**src/rtl/con_ff_pkg.sv**
```systemverilog
// Shared condition-code constants and FSM state type for the conditional-branch flip-flop unit.
package con_ff_pkg;

  localparam logic [2:0] CondEqZero = 3'b000;
  localparam logic [2:0] CondNeZero = 3'b001;
  localparam logic [2:0] CondGeZero = 3'b010;
  localparam logic [2:0] CondLtZero = 3'b011;
  localparam logic [2:0] CondGtZero = 3'b100;
  localparam logic [2:0] CondLeZero = 3'b101;
  localparam logic [2:0] CondAlways = 3'b110;
  localparam logic [2:0] CondNever  = 3'b111;

  typedef enum logic [1:0] {
    StIdle = 2'd0,
    StEval = 2'd1,
    StHold = 2'd2
  } con_state_e;

endpackage

```
**src/rtl/con_cond_eval.sv**
```systemverilog
// Combinational branch-condition evaluator: 3-bit condition code applied to a signed operand.
module con_cond_eval
  import con_ff_pkg::*;
#(
  parameter int unsigned DATA_W = 32
) (
  input  logic [2:0]        i_code,
  input  logic [DATA_W-1:0] i_operand,
  output logic              o_decision
);

  logic w_zero;
  logic w_sign;

  assign w_zero = (i_operand == '0);
  assign w_sign = i_operand[DATA_W-1];

  always_comb begin
    o_decision = 1'b0;
    case (i_code)
      CondEqZero: o_decision = w_zero;
      CondNeZero: o_decision = !w_zero;
      CondGeZero: o_decision = !w_sign;
      CondLtZero: o_decision = w_sign;
      CondGtZero: o_decision = !w_sign && !w_zero;
      CondLeZero: o_decision = w_sign || w_zero;
      CondAlways: o_decision = 1'b1;
      CondNever:  o_decision = 1'b0;
      default:    o_decision = 1'b0;
    endcase
  end

endmodule

```
**src/rtl/con_ff_unit.sv**
```systemverilog
// Registered branch-decision unit: captures operands on a ConIn rising edge and evaluates next cycle.
// Define CON_BRANCH_STATS_EN to build the saturating taken-branch counter on TakenCount.
module con_ff_unit
  import con_ff_pkg::*;
#(
  parameter int unsigned DATA_W   = 32,
  parameter int unsigned COND_LSB = 19,
  parameter int unsigned CNT_W    = 16
) (
  input  logic              clock,
  input  logic              clear,
  input  logic              ConIn,
  input  logic              ConClr,
  input  logic [31:0]       IRout,
  input  logic [DATA_W-1:0] BusMuxOut,
  output logic              ConFFOut,
  output logic              ConValid,
  output logic              ConBusy,
  output logic [CNT_W-1:0]  TakenCount
);

  con_state_e        r_state, w_state_nxt;
  logic              r_conin_d;
  logic [2:0]        r_code, w_code_nxt;
  logic [DATA_W-1:0] r_operand, w_operand_nxt;
  logic              r_ff, w_ff_nxt;
  logic              r_valid, w_valid_nxt;
  logic              w_req;
  logic              w_decision;
  logic              w_taken_evt;
  logic              w_unused_ir;

  assign w_req       = ConIn && !r_conin_d;
  assign w_unused_ir = ^IRout;

  con_cond_eval #(
    .DATA_W(DATA_W)
  ) u_cond_eval (
    .i_code    (r_code),
    .i_operand (r_operand),
    .o_decision(w_decision)
  );

  always_comb begin
    w_state_nxt   = r_state;
    w_code_nxt    = r_code;
    w_operand_nxt = r_operand;
    w_ff_nxt      = r_ff;
    w_valid_nxt   = r_valid;
    w_taken_evt   = 1'b0;
    unique case (r_state)
      StIdle: begin
        // ConClr has priority over a coincident request edge
        if (!ConClr && w_req) begin
          w_code_nxt    = IRout[COND_LSB +: 3];
          w_operand_nxt = BusMuxOut;
          w_state_nxt   = StEval;
        end
      end
      StEval: begin
        if (ConClr) begin
          w_state_nxt = StIdle;
          w_ff_nxt    = 1'b0;
          w_valid_nxt = 1'b0;
        end else begin
          w_state_nxt = StHold;
          w_ff_nxt    = w_decision;
          w_valid_nxt = 1'b1;
          w_taken_evt = w_decision;
        end
      end
      StHold: begin
        if (ConClr) begin
          w_state_nxt = StIdle;
          w_ff_nxt    = 1'b0;
          w_valid_nxt = 1'b0;
        end else if (w_req) begin
          // Re-evaluation: old decision stays visible on ConFFOut until EVAL completes
          w_code_nxt    = IRout[COND_LSB +: 3];
          w_operand_nxt = BusMuxOut;
          w_valid_nxt   = 1'b0;
          w_state_nxt   = StEval;
        end
      end
      default: begin
        w_state_nxt = StIdle;
        w_ff_nxt    = 1'b0;
        w_valid_nxt = 1'b0;
      end
    endcase
  end

  always_ff @(posedge clock or posedge clear) begin
    if (clear) begin
      r_state   <= StIdle;
      r_conin_d <= 1'b0;
      r_code    <= '0;
      r_operand <= '0;
      r_ff      <= 1'b0;
      r_valid   <= 1'b0;
    end else begin
      r_state   <= w_state_nxt;
      r_conin_d <= ConIn;
      r_code    <= w_code_nxt;
      r_operand <= w_operand_nxt;
      r_ff      <= w_ff_nxt;
      r_valid   <= w_valid_nxt;
    end
  end

  assign ConFFOut = r_ff;
  assign ConValid = r_valid;
  assign ConBusy  = (r_state == StEval);

`ifdef CON_BRANCH_STATS_EN
  logic [CNT_W-1:0] r_taken;

  always_ff @(posedge clock or posedge clear) begin
    if (clear) begin
      r_taken <= '0;
    end else if (w_taken_evt && (r_taken != '1)) begin
      r_taken <= r_taken + CNT_W'(1);
    end
  end

  assign TakenCount = r_taken;
`else
  logic w_unused_taken;
  assign w_unused_taken = w_taken_evt;
  assign TakenCount     = '0;
`endif

endmodule

```
**config.mk**
```make
export PLATFORM = asap7
export DESIGN_NAME = con_ff_unit
export DESIGN_NICKNAME = d
export VERILOG_FILES = /design/src/rtl/con_ff_pkg.sv /design/src/rtl/con_cond_eval.sv /design/src/rtl/con_ff_unit.sv
export SDC_FILE = /design/constraint.sdc
export NUM_CORES = 1
export LEC_CHECK = 0
export BUFFER_PORTS_ARGS = -buffer_cell BUFx2_ASAP7_75t_R
export CORE_AREA = 1 1 8.1 11.8
export CORNER = TC
export DETAILED_ROUTE_END_ITERATION = 7
export DIE_AREA = 0 0 9.1 12.8
export PLACE_DENSITY = 0.64
export SLEW_MARGIN = 0
export SYNTH_ARGS = -nofsm -noshare
export SYNTH_HDL_FRONTEND = slang
export SYNTH_SLANG_ARGS = --single-unit
```
**constraint.sdc**
```tcl
# times in ps, capacitances in fF
create_clock -name clock -period 275 [get_ports clock]
set_input_delay 82.5 -clock clock [delete_from_list [all_inputs] [get_ports clock]]
set_output_delay 82.5 -clock clock [all_outputs]
set_load 2 [all_outputs]
```
==> reports/results.txt, run 1 <==
Pleak = 21.9 nW
Clock Pin Slew Worst Setup and Hold Paths = 34 ps
Hold/Removal Path Class = in2reg
Final setup TNS = 0 ps
Max IR drop VDD = 2.98 mV
Setup-failing EPs final = 0
Setup crit end kind = primary output
Share of layout cells above drive strength 1 = 38.9%
Ys Warns = 1
M3 wire len = 229 um
DR WL M4 = 44 um
Kind of critical path = reg2out
Mean post-synth cell area = 0.152 um^2
Data required time of the worst path = 193 ps
Core area = 74.5 um^2
CTS Buffer Depth = 2
WP data arrival = 184 ps
Net switching fraction of the power = 29.3%
Pint = 0.000285 W
1st-iter DRT viols = 37
H-tree depth = 2
First-pass GRT wire length = 767 um
Non-Filler Instances = 348
Max FO, Critical Path = 3
DRT antenna net count = 0
Dpl cells = 338
Startpoint types = register
Clock root cell = BUFx2
Aggregate global-route resource usage = 5.32%
Gpl congestion = 0.527
DIE HEIGHT = 12.8 um
TritonCTS Buffers = 5
Cell area power density = 11400 nW/um^2
Period utilization = 97.1%
TritonRoute pass-1 iters = 4
Area grow syn2layout = 25.5%
CTS tree = built
Largest net degree at the start of global routing = 41
Hold Fails Final Rpt = 0
Tmin final = 267 ps
Critical Path Slowest Stage Cell = DFFASRHQNx1
Net Switching = 0.000118 W
Outcome = completed
Register area share after synthesis = 53.9%
Max-Slew Margin vs Limit = 63.4%
Grt ovf = 0
Max frequency = 3750 MHz
Routed WL per cell = 1.36 um
Max stage delay on crit path = 68 ps
Worst path top cell family by delay = flip-flops
WP buf/inv = 2
Cell Rows = 39
Worst path cell trace = INVx1 > AND2x2 > BUFx3
Clock sinks = 40
Number of port buffers = 41
Slew @ Worst Pin = 117 ps
Ports = 87
Synth Instances = 185
Sequential power share = 52.6%
Post-synthesis cell type count = 25
Routed via count = 1795
Vias in the first global route = 1798
Die X = 9.10 um
Combinational share of power = 24.8%
# Max-Cap Violations = 0
Synth Register Bits = 40
Clock power share = 22.6%
Drt via density = 5.16
Diode count = 0
DP HPWL = 360 um
WL final = 474 um
M2 WL = 160 um
DRC viols = 0
Worst-skew pair later-pin latency = 54 ps
Initial Utilization = 37.8%
Final #Nets = 337
Die Area = 116 um^2
Pins Over Slew Limit = 0
Clock Skews = 4.71 ps
Cell Area, Synth = 28.1 um^2
[cell usage in the layout, fill, tap and decap left out]
master and n:
AND2x2 5, AND3x1 4, AND4x1 7, AND4x2 1, AND5x1 1, AO21x1 1, AO31x2 1, AO32x1 1
AOI21x1 2, BUFx2 47, BUFx3 5, BUFx6f 2, BUFx8 1, DFFASRHQNx1 40, INVx1 9, INVx2 1
NAND2x1 37, NOR2x1 1, OA211x2 2, OA21x2 36, OAI21x1 1, OR2x2 3, OR3x1 4, OR4x1 1
TIEHIx1 40, TIELOx1 16, XNOR2x2 1
[power by group through the flow]
stage / registers, W / logic, W / clock network, W
after floorplan: 0.000215 / 0.0000851 / 0
after global placement: 0.000217 / 0.0000987 / 0
after detailed placement: 0.000217 / 0.0000995 / 0
after CTS: 0.000212 / 0.000100 / 0.0000935
after global routing: 0.000214 / 0.000106 / 0.0000981
final: 0.000212 / 0.0000999 / 0.0000912
[logic make-up (layout without fill, tap and decap cells)]
group,after synthesis,in the layout,synth area share (%)
flops,40,40,53.9
simple gates,64,64,20.5
compound gates,44,44,16.7
other cells,2,56,0.311
buf+inv,34,65,7.98
xor+xnor,1,1,0.570
[through the flow]
stage          worst slack [ps]  total power [W]  hold WS (ps)  instance area [um^2]  util, %
2_1_floorplan              37.3         0.000300          68.1                  30.5        -
5_1_grt                   -1.74         0.000418          20.8                  35.3     47.4
4_1_cts                    3.71         0.000406          23.1                  35.2     47.3
3_5_place_dp               16.7         0.000317          70.0                  34.4     46.2
6_report                   8.04         0.000403          25.3                  35.3     47.4
3_3_place_gp               17.0         0.000315          69.8                  34.4     46.2
[cell usage after synthesis (all sizes together)]
| cell | count | area (um^2) |
|---|---|---|
| OA21 | 36 | 3.67 |
| AO21 | 1 | 0.0875 |
| AO32 | 1 | 0.117 |
| TIELO | 1 | 0.0437 |
| BUF | 24 | 1.79 |
| NAND2 | 37 | 3.24 |
| OR3 | 4 | 0.350 |
| AND5 | 1 | 0.117 |
| AND4 | 8 | 0.831 |
| OAI21 | 1 | 0.117 |
| XNOR2 | 1 | 0.160 |
| AND2 | 5 | 0.437 |
| AOI21 | 2 | 0.233 |
| OA211 | 2 | 0.233 |
| OR2 | 3 | 0.262 |
| NOR2 | 1 | 0.0875 |
| OR4 | 1 | 0.102 |
| TIEHI | 1 | 0.0437 |
| INV | 10 | 0.452 |
| AND3 | 4 | 0.350 |
| DFFASRHQN | 40 | 15.2 |
| AO31 | 1 | 0.233 |
[sequential cells by signal, indices dropped and copies added, names as in the netlist]
register	count
r_state	2
ConFFOut	1
r_operand	32
ConValid	1
r_code	3
r_conin_d	1
[timing repair]
item / CTS / global route
setup endpoints to repair: 1 / 1
hold buffers: 0 / 0
setup buffers: 1 / 1
gates resized for setup: 0 / 1
[final cells by class]
type / instances / area [um^2]
Fill cell: 411 / 39.2
Sequential cell: 40 / 15.2
Multi-Input combinational cell: 109 / 10.6
Timing Repair Buffer: 47 / 3.65
Tie cell: 56 / 2.45
Tap cell: 78 / 2.27
Clock buffer: 8 / 0.685
Inverter: 10 / 0.452
[routing by layer]
layer  vias up  global-route usage, %  share of wire [%]
M2         963                   9.88                 34
M3          86                   10.3                 48
M7           -                      0                  0
M5           0                   3.76                8.2
M6           0                      0                  0
M4          38                   2.46                9.3
M1         708                      -                  -
[final timing paths]
kind / cells after the start / start / slack [ps] / end
max: 3 / r_state[0] / 8 / ConBusy
min: 1 / ConIn / 25 / r_conin_d
max reg2reg: 6 / r_state[0] / 34 / r_operand[24]
min reg2reg: 2 / r_operand[5] / 67 / r_operand[5]
max in group asynchronous: 3 / clear / 180 / r_operand[8]
min in group asynchronous: 3 / clear / 61 / r_operand[0]
Note: power is estimated with default switching activity, not from simulation.
==> run 2: changes to the inputs <==
- CELL_PAD_IN_SITES_DETAIL_PLACEMENT: default -> 1
- CELL_PAD_IN_SITES_GLOBAL_PLACEMENT: default -> 2
- CORE_AREA: 1 1 8.1 11.8 -> 1 1 8.9 13
- DIE_AREA: 0 0 9.1 12.8 -> 0 0 9.9 14
- PLACE_DENSITY: 0.64 -> 0.78
- RECOVER_POWER: default -> 50
==> reports/results.txt, run 2 (synthesized netlist as in run 1, its figures left out) <==
Outcome = completed
Worst path cell trace = INVx1 > AND2x2 > BUFx2
Tmin final = 270 ps (+2.55 ps)
Max IR drop VDD = 3.08 mV (+3.4%)
Diode count = 0 (unchanged)
Post-place setup slack = 15.1 ps (-1.60 ps)
Post-route worst setup slack = 5.50 ps (-2.55 ps)
DR WL M4 = 37 um (-16%)
M3 wire len = 261 um (+14%)
Clock Pin Slew Worst Setup and Hold Paths = 23 ps (-11 ps)
Ports = 87 (unchanged)
Pleak = 22.2 nW (+1.1%)
Worst path top cell family by delay = flip-flops
CTS Buffer Depth = 2 (unchanged)
Combinational share of power = 24.0% (-0.8 points)
CTS tree = built
Routed via count = 1786 (-0.50%)
Max frequency = 3710 MHz (-0.94%)
Net Switching = 0.000119 W (+0.98%)
FF-to-FF End = ConFFOut
Worst reg2reg path startpoint = r_operand[2]
Worst hold endpoint = r_conin_d
Clock root cell = BUFx4
DRT antenna net count = 0 (unchanged)
Routed WL per cell = 1.44 um (+5.9%)
Largest register FFs = 32 (unchanged)
Sequential power share = 50.7% (-1.9 points)
Gpl congestion = 0.532 (+0.93%)
Pint = 0.000300 W (+5.3%)
Max-Slew Margin vs Limit = 72.1% (+8.7 points)
Clock power share = 25.2% (+2.6 points)
Max stage delay on crit path = 65 ps (-3 ps)
H-tree depth = 2 (unchanged)
Kind of critical path = reg2out
Hold Crit Depth = 1 (unchanged)
Grt ovf = 0 (unchanged)
DIE HEIGHT = 14 um (+9.4%)
First-pass GRT wire length = 853 um (+11%)
TritonCTS Buffers = 5 (unchanged)
Slew @ Worst Pin = 89.1 ps (-27.9 ps)
Cell Rows = 44 (+13%)
Net switching fraction of the power = 28.5% (-0.87 points)
Worst reg-to-reg setup slack = 46 ps (+12 ps)
WP data arrival = 187 ps (+3 ps)
Commonest non-fill, non-tap cell in the layout = BUFx2
Hold/Removal Path Class = in2reg
Period utilization = 98.0% (+0.93 points)
Area grow syn2layout = 27.2%
TritonRoute pass-1 iters = 4 (unchanged)
Worst-skew pair later-pin latency = 56 ps (+2 ps)
Aggregate global-route resource usage = 4.94% (-0.38 points)
Post-CTS Setup Repair Bufs = 1 (unchanged)
DRC viols = 0 (unchanged)
Die Area = 139 um^2 (+19%)
WP buf/inv = 2 (unchanged)
Final core occ = 38.5% (-8.9 points)
# hold bufs at CTS = 0 (unchanged)
Startpoint types = register
Core area = 93.0 um^2 (+25%)
1st-iter DRT viols = 27 (-27%)
Initial Utilization = 30.2% (-7.5 points)
Most frequent cells in the layout = 45 x BUFx2, 40 x DFFASRHQNx1, 40 x TIEHIx1
Critical Path Slowest Stage Cell = DFFASRHQNx1
Setup-failing EPs final = 0 (unchanged)
Startpoint of the worst hold path = ConIn
# Max-Cap Violations = 0 (unchanged)
Most flops, register = r_operand
Pins Over Slew Limit = 0 (unchanged)
DP HPWL = 410 um (+14%)
Top flop regs = r_operand: 32 flops, r_code: 3 flops, r_state: 2 flops
Share of layout cells above drive strength 1 = 39.1% (+0.23 points)
WL final = 518 um (+9.3%)
Clock Skews = 3.73 ps (-0.979 ps)
Cell area power density = 11700 nW/um^2 (+2.7%)
Clock sinks = 40 (unchanged)
Drt via density = 4.97 (-3.6%)
M2 WL = 177 um (+11%)
Final #Nets = 338 (+0.30%)
Setup crit end kind = primary output
Number of port buffers = 41 (unchanged)
Vias in the first global route = 1934 (+7.6%)
PostCTS Resize Cnt = 0 (unchanged)
Max FO, Critical Path = 3 (unchanged)
Hold Fails Final Rpt = 0 (unchanged)
Largest net degree at the start of global routing = 42 (+2.4%)
FF-to-FF path depth = 5 (-1)
Data required time of the worst path = 193 ps (about the same)
Die X = 9.90 um (+8.8%)
run 2: cell count changes in the layout (fill, tap and decap cells not counted):
cell,previous run,this run
BUFx4,0,5
BUFx3,5,3
BUFx2,47,45
run 2: how the worst max path moves through the flow:
stage                     startpoint             to  slack, ps  depth (start not counted)
after CTS                 r_state[0]        ConBusy          6                          3
final                     r_state[0]        ConBusy          5                          3
after detailed placement       ConIn  r_operand[22]         15                          6
after global placement         ConIn  r_operand[23]         15                          6
after floorplan                ConIn  r_operand[31]         37                          6
after global routing      r_state[0]        ConBusy         -1                          3
run 2: layout make-up:
| class | instances | area (um^2) |
|---|---|---|
| Tap cell | 88 | 2.57 |
| Fill cell | 599 | 57.2 |
| Tie cell | 56 | 2.45 |
| Inverter | 10 | 0.452 |
| Timing Repair Buffer | 48 | 3.69 |
| Clock buffer | 8 | 0.831 |
| Sequential cell | 40 | 15.2 |
| Multi-Input combinational cell | 109 | 10.6 |
run 2: metrics by stage:
stage	setup TNS [ps]	power, W	instances	hold slack [ps]	instance area, um^2
global placement	0	0.000317	349	69.9	34.9
detailed placement	0	0.000318	349	70.2	34.9
global route	-1.37	0.000435	359	23.1	35.8
CTS	0	0.000424	358	24.3	35.8
finish	0	0.000419	359	26.4	35.8
floorplan	0	0.000300	239	68.1	30.5
run 2: per-layer routing:
layer	up-vias	part of all wire (%)	GRT usage (%)
M1	710	-	-
M2	960	34	8.79
M3	75	50	10.2
M4	41	7.1	1.99
M5	0	8.1	3.28
M6	0	0	0
M7	-	0	0
run 2: power groups by stage:
stage,Combinational (W),Clock [W],Sequential [W]
after CTS,0.000102,0.000109,0.000213
after global placement,0.000100,0,0.000217
after global routing,0.000107,0.000114,0.000215
final,0.000101,0.000106,0.000213
after floorplan,0.0000851,0,0.000215
after detailed placement,0.000101,0,0.000217
==> run 3: changes to the inputs <==
- ABC_AREA: default -> 1
- BUFFER_PORTS_ARGS: -buffer_cell BUFx2_ASAP7_75t_R -> -buffer_cell BUFx4_ASAP7_75t_R
- CAP_MARGIN: default -> 5
- CORE_AREA: 1 1 8.9 13 -> 1 1 9.1 13.3
- DIE_AREA: 0 0 9.9 14 -> 0 0 10.1 14.3
- PLACE_DENSITY: 0.78 -> 0.79
==> reports/results.txt, run 3 <==
Max stage delay on crit path = 69 ps (+4 ps)
Count leader, synth = NOR2x1
Most frequent cells in the layout = 46 x BUFx4, 44 x NOR2x1, 40 x DFFASRHQNx1, 40 x TIEHIx1, 28 x AO21x2
Pins Over Slew Limit = 0 (unchanged)
Startpoint types = register
CTS Buffer Depth = 2 (unchanged)
Synth async-reset ratio = 100% (unchanged)
Total power = 0.000462 W (+10%)
DP HPWL = 412 um (+0.59%)
Number of port buffers = 41 (unchanged)
Commonest cells in the netlist = 44 x NOR2x1, 40 x DFFASRHQNx1, 28 x AO21x2
Data required time of the worst path = 193 ps (about the same)
Die X = 10.1 um (+2.0%)
Max IR drop VDD = 3.49 mV (+13%)
WP data arrival = 184 ps (-3 ps)
Largest net degree at the start of global routing = 41 (-2.4%)
Top_reg_cell synth = DFFASRHQNx1
Mean post-synth cell area = 0.149 um^2 (-2.0%)
# Max-Cap Violations = 0 (unchanged)
WP buf/inv = 2 (unchanged)
Kind of critical path = reg2out
Clock Pin Slew Worst Setup and Hold Paths = 24 ps (about the same)
Initial Utilization = 31.2% (+1.0 points)
Synth area leader = DFFASRHQNx1
Main area contributors after synthesis = DFFASRHQNx1 50%, NOR2x1 13%, AO21x2 9.4%, NAND2x1 7.2%, BUFx2 4.1%
Unrepaired setup endpoints after global routing = no
# fillers = 619 (+3.3%)
Register area share after synthesis = 49.6% (-4.3 points)
Critical Path Slowest Stage Cell = DFFASRHQNx1
Worst path top cell family by delay = flip-flops
Pleak = 24.6 nW (+11%)
Drt via density = 4.82 (-3.1%)
Aggregate global-route resource usage = 4.82% (-0.13 points)
Max-Slew Margin vs Limit = 44.2% (-28 points)
Yosys top cell area share = 49.6% (-4.3 points)
Most flops, register = r_operand
Area grow syn2layout = 27.5%
DRC viols = 0 (unchanged)
Commonest non-fill, non-tap cell in the layout = BUFx4
Routed via count = 1837 (+2.9%)
Grt ovf = 0 (unchanged)
Share of layout cells above drive strength 1 = 32.0% (-7.2 points)
Cell Rows = 45 (+2.3%)
Worst path cell trace = INVx2 > NOR2x1 > BUFx4
DIE HEIGHT = 14.3 um (+2.1%)
Setup-failing EPs final = 0 (unchanged)
# hold bufs at CTS = 0 (unchanged)
Synth Instances = 205 (+11%)
Post-synthesis cell type count = 25 (unchanged)
Largest register FFs = 32 (unchanged)
Top routing layer used = M5
DR WL M4 = 34 um (-8.1%)
CTS tree = built
Clock Skews = 2.85 ps (-0.877 ps)
WL final = 521 um (+0.58%)
Period utilization = 96.7% (-1.3 points)
Cell Area, Synth = 30.5 um^2 (+8.6%)
Routed WL per cell = 1.37 um (-5.2%)
Tmin final = 266 ps (-3.46 ps)
Hold/Removal Path Class = in2reg
Worst-skew pair later-pin latency = 56 ps (about the same)
Final setup TNS = 0 ps (unchanged)
First-pass GRT wire length = 882 um (+3.4%)
M2 WL = 174 um (-1.7%)
Final #Nets = 358 (+5.9%)
H-tree depth = 2 (unchanged)
Clock sinks = 40 (unchanged)
Slew @ Worst Pin = 178 ps (+89.4 ps)
Synth Register Bits = 40 (unchanged)
Core area = 97.8 um^2 (+5.1%)
Diode count = 0 (unchanged)
Max frequency = 3760 MHz (+1.3%)
Setup crit end kind = primary output
Gpl congestion = 0.520 (-2.4%)
Max FO, Critical Path = 2 (-1)
Cell area power density = 11900 nW/um^2 (+1.3%)
Outcome = completed
Ports = 87 (unchanged)
Hold Fails Final Rpt = 0 (unchanged)
TritonRoute pass-1 iters = 2 (-2)
Vias in the first global route = 2027 (+4.8%)
TritonCTS Buffers = 5 (unchanged)
Clock root cell = BUFx4
1st-iter DRT viols = 13 (-52%)
DRT antenna net count = 0 (unchanged)
Die Area = 144 um^2 (+4.2%)
Top flop regs = r_operand: 32 flops, r_code: 3 flops, r_state: 2 flops
Ys Warns = 1 (unchanged)
M3 wire len = 273 um (+4.6%)
run 3: cell types whose count changed after synthesis, sizes merged, moves of 3 or more:
cell / change
AO21: +37
AND4: -8
NOR2: +43
NAND2: -11
OR3: -4
OR2: -3
OA21: -33
AND2: -3
run 3: logic make-up after synthesis:
group | synth area share, %
buffers and inverters | 10.4
AO/OA/AOI/OAI | 15.5
other | 0.286
flip-flops | 49.6
AND/OR/NAND/NOR | 24.2
run 3: through the flow:
step	cell area (um^2)	hold slack, ps	cells	utilization, %	setup slack [ps]
finish	38.9	34.7	381	39.8	8.95
CTS	39.0	33.4	381	39.9	7.42
global placement	37.7	72.2	371	38.6	11.9
global route	38.9	31.9	381	39.8	0.163
detailed placement	37.7	75.1	371	38.6	10.5
floorplan	32.9	72.1	259	-	47.9
run 3: final timing paths:
kind                          startpoint           end  slack [ps]  cells past startpoint
min                                ConIn     r_conin_d          35                      1
max in group asynchronous          clear  r_operand[2]         149                      3
min reg2reg                     ConValid      ConValid          74                      2
min in group asynchronous          clear      ConValid          84                      3
max                           r_state[1]       ConBusy           9                      3
max reg2reg                r_operand[22]      ConFFOut          33                      9
run 3: layout make-up:
class | count | area (um^2) | share of cell area, %
Clock buffer | 7 | 0.919 | 2.36
Clock inverter | 1 | 0.102 | 0.262
Tap cell | 90 | 2.62 | 6.74
Tie cell | 56 | 2.45 | 6.29
Inverter | 12 | 0.554 | 1.42
Timing Repair Buffer | 48 | 5.02 | 12.9
Sequential cell | 40 | 15.2 | 38.9
Multi-Input combinational cell | 127 | 12.1 | 31.1
run 3: what timing repair did:
action	CTS	global route
resized for setup	1	0
setup endpoints to repair	1	0
setup buffers	2	0
run 3: where the power goes:
group / switching (W) / internal [W] / leakage, nW
clock: 0.0000581 / 0.0000656 / 1.34
combinational: 0.0000584 / 0.0000718 / 16.5
sequential: 0.0000283 / 0.000180 / 6.77
total: 0.000145 / 0.000317 / 24.6
run 3: worst register-to-register path: cells and delay by family (launching register included):
kind / cells / stage delay, ps
and+or+nand+nor: 6 / 103
DFF: 1 / 69
AOI/OAI and AO/OA: 3 / 54
run 3: routing by layer:
metal  up-vias  track usage, %
M3          78            9.94
M5           0            3.02
M6           0               0
M7           -               0
M2         977            8.75
M4          35            1.81
M1         747               -
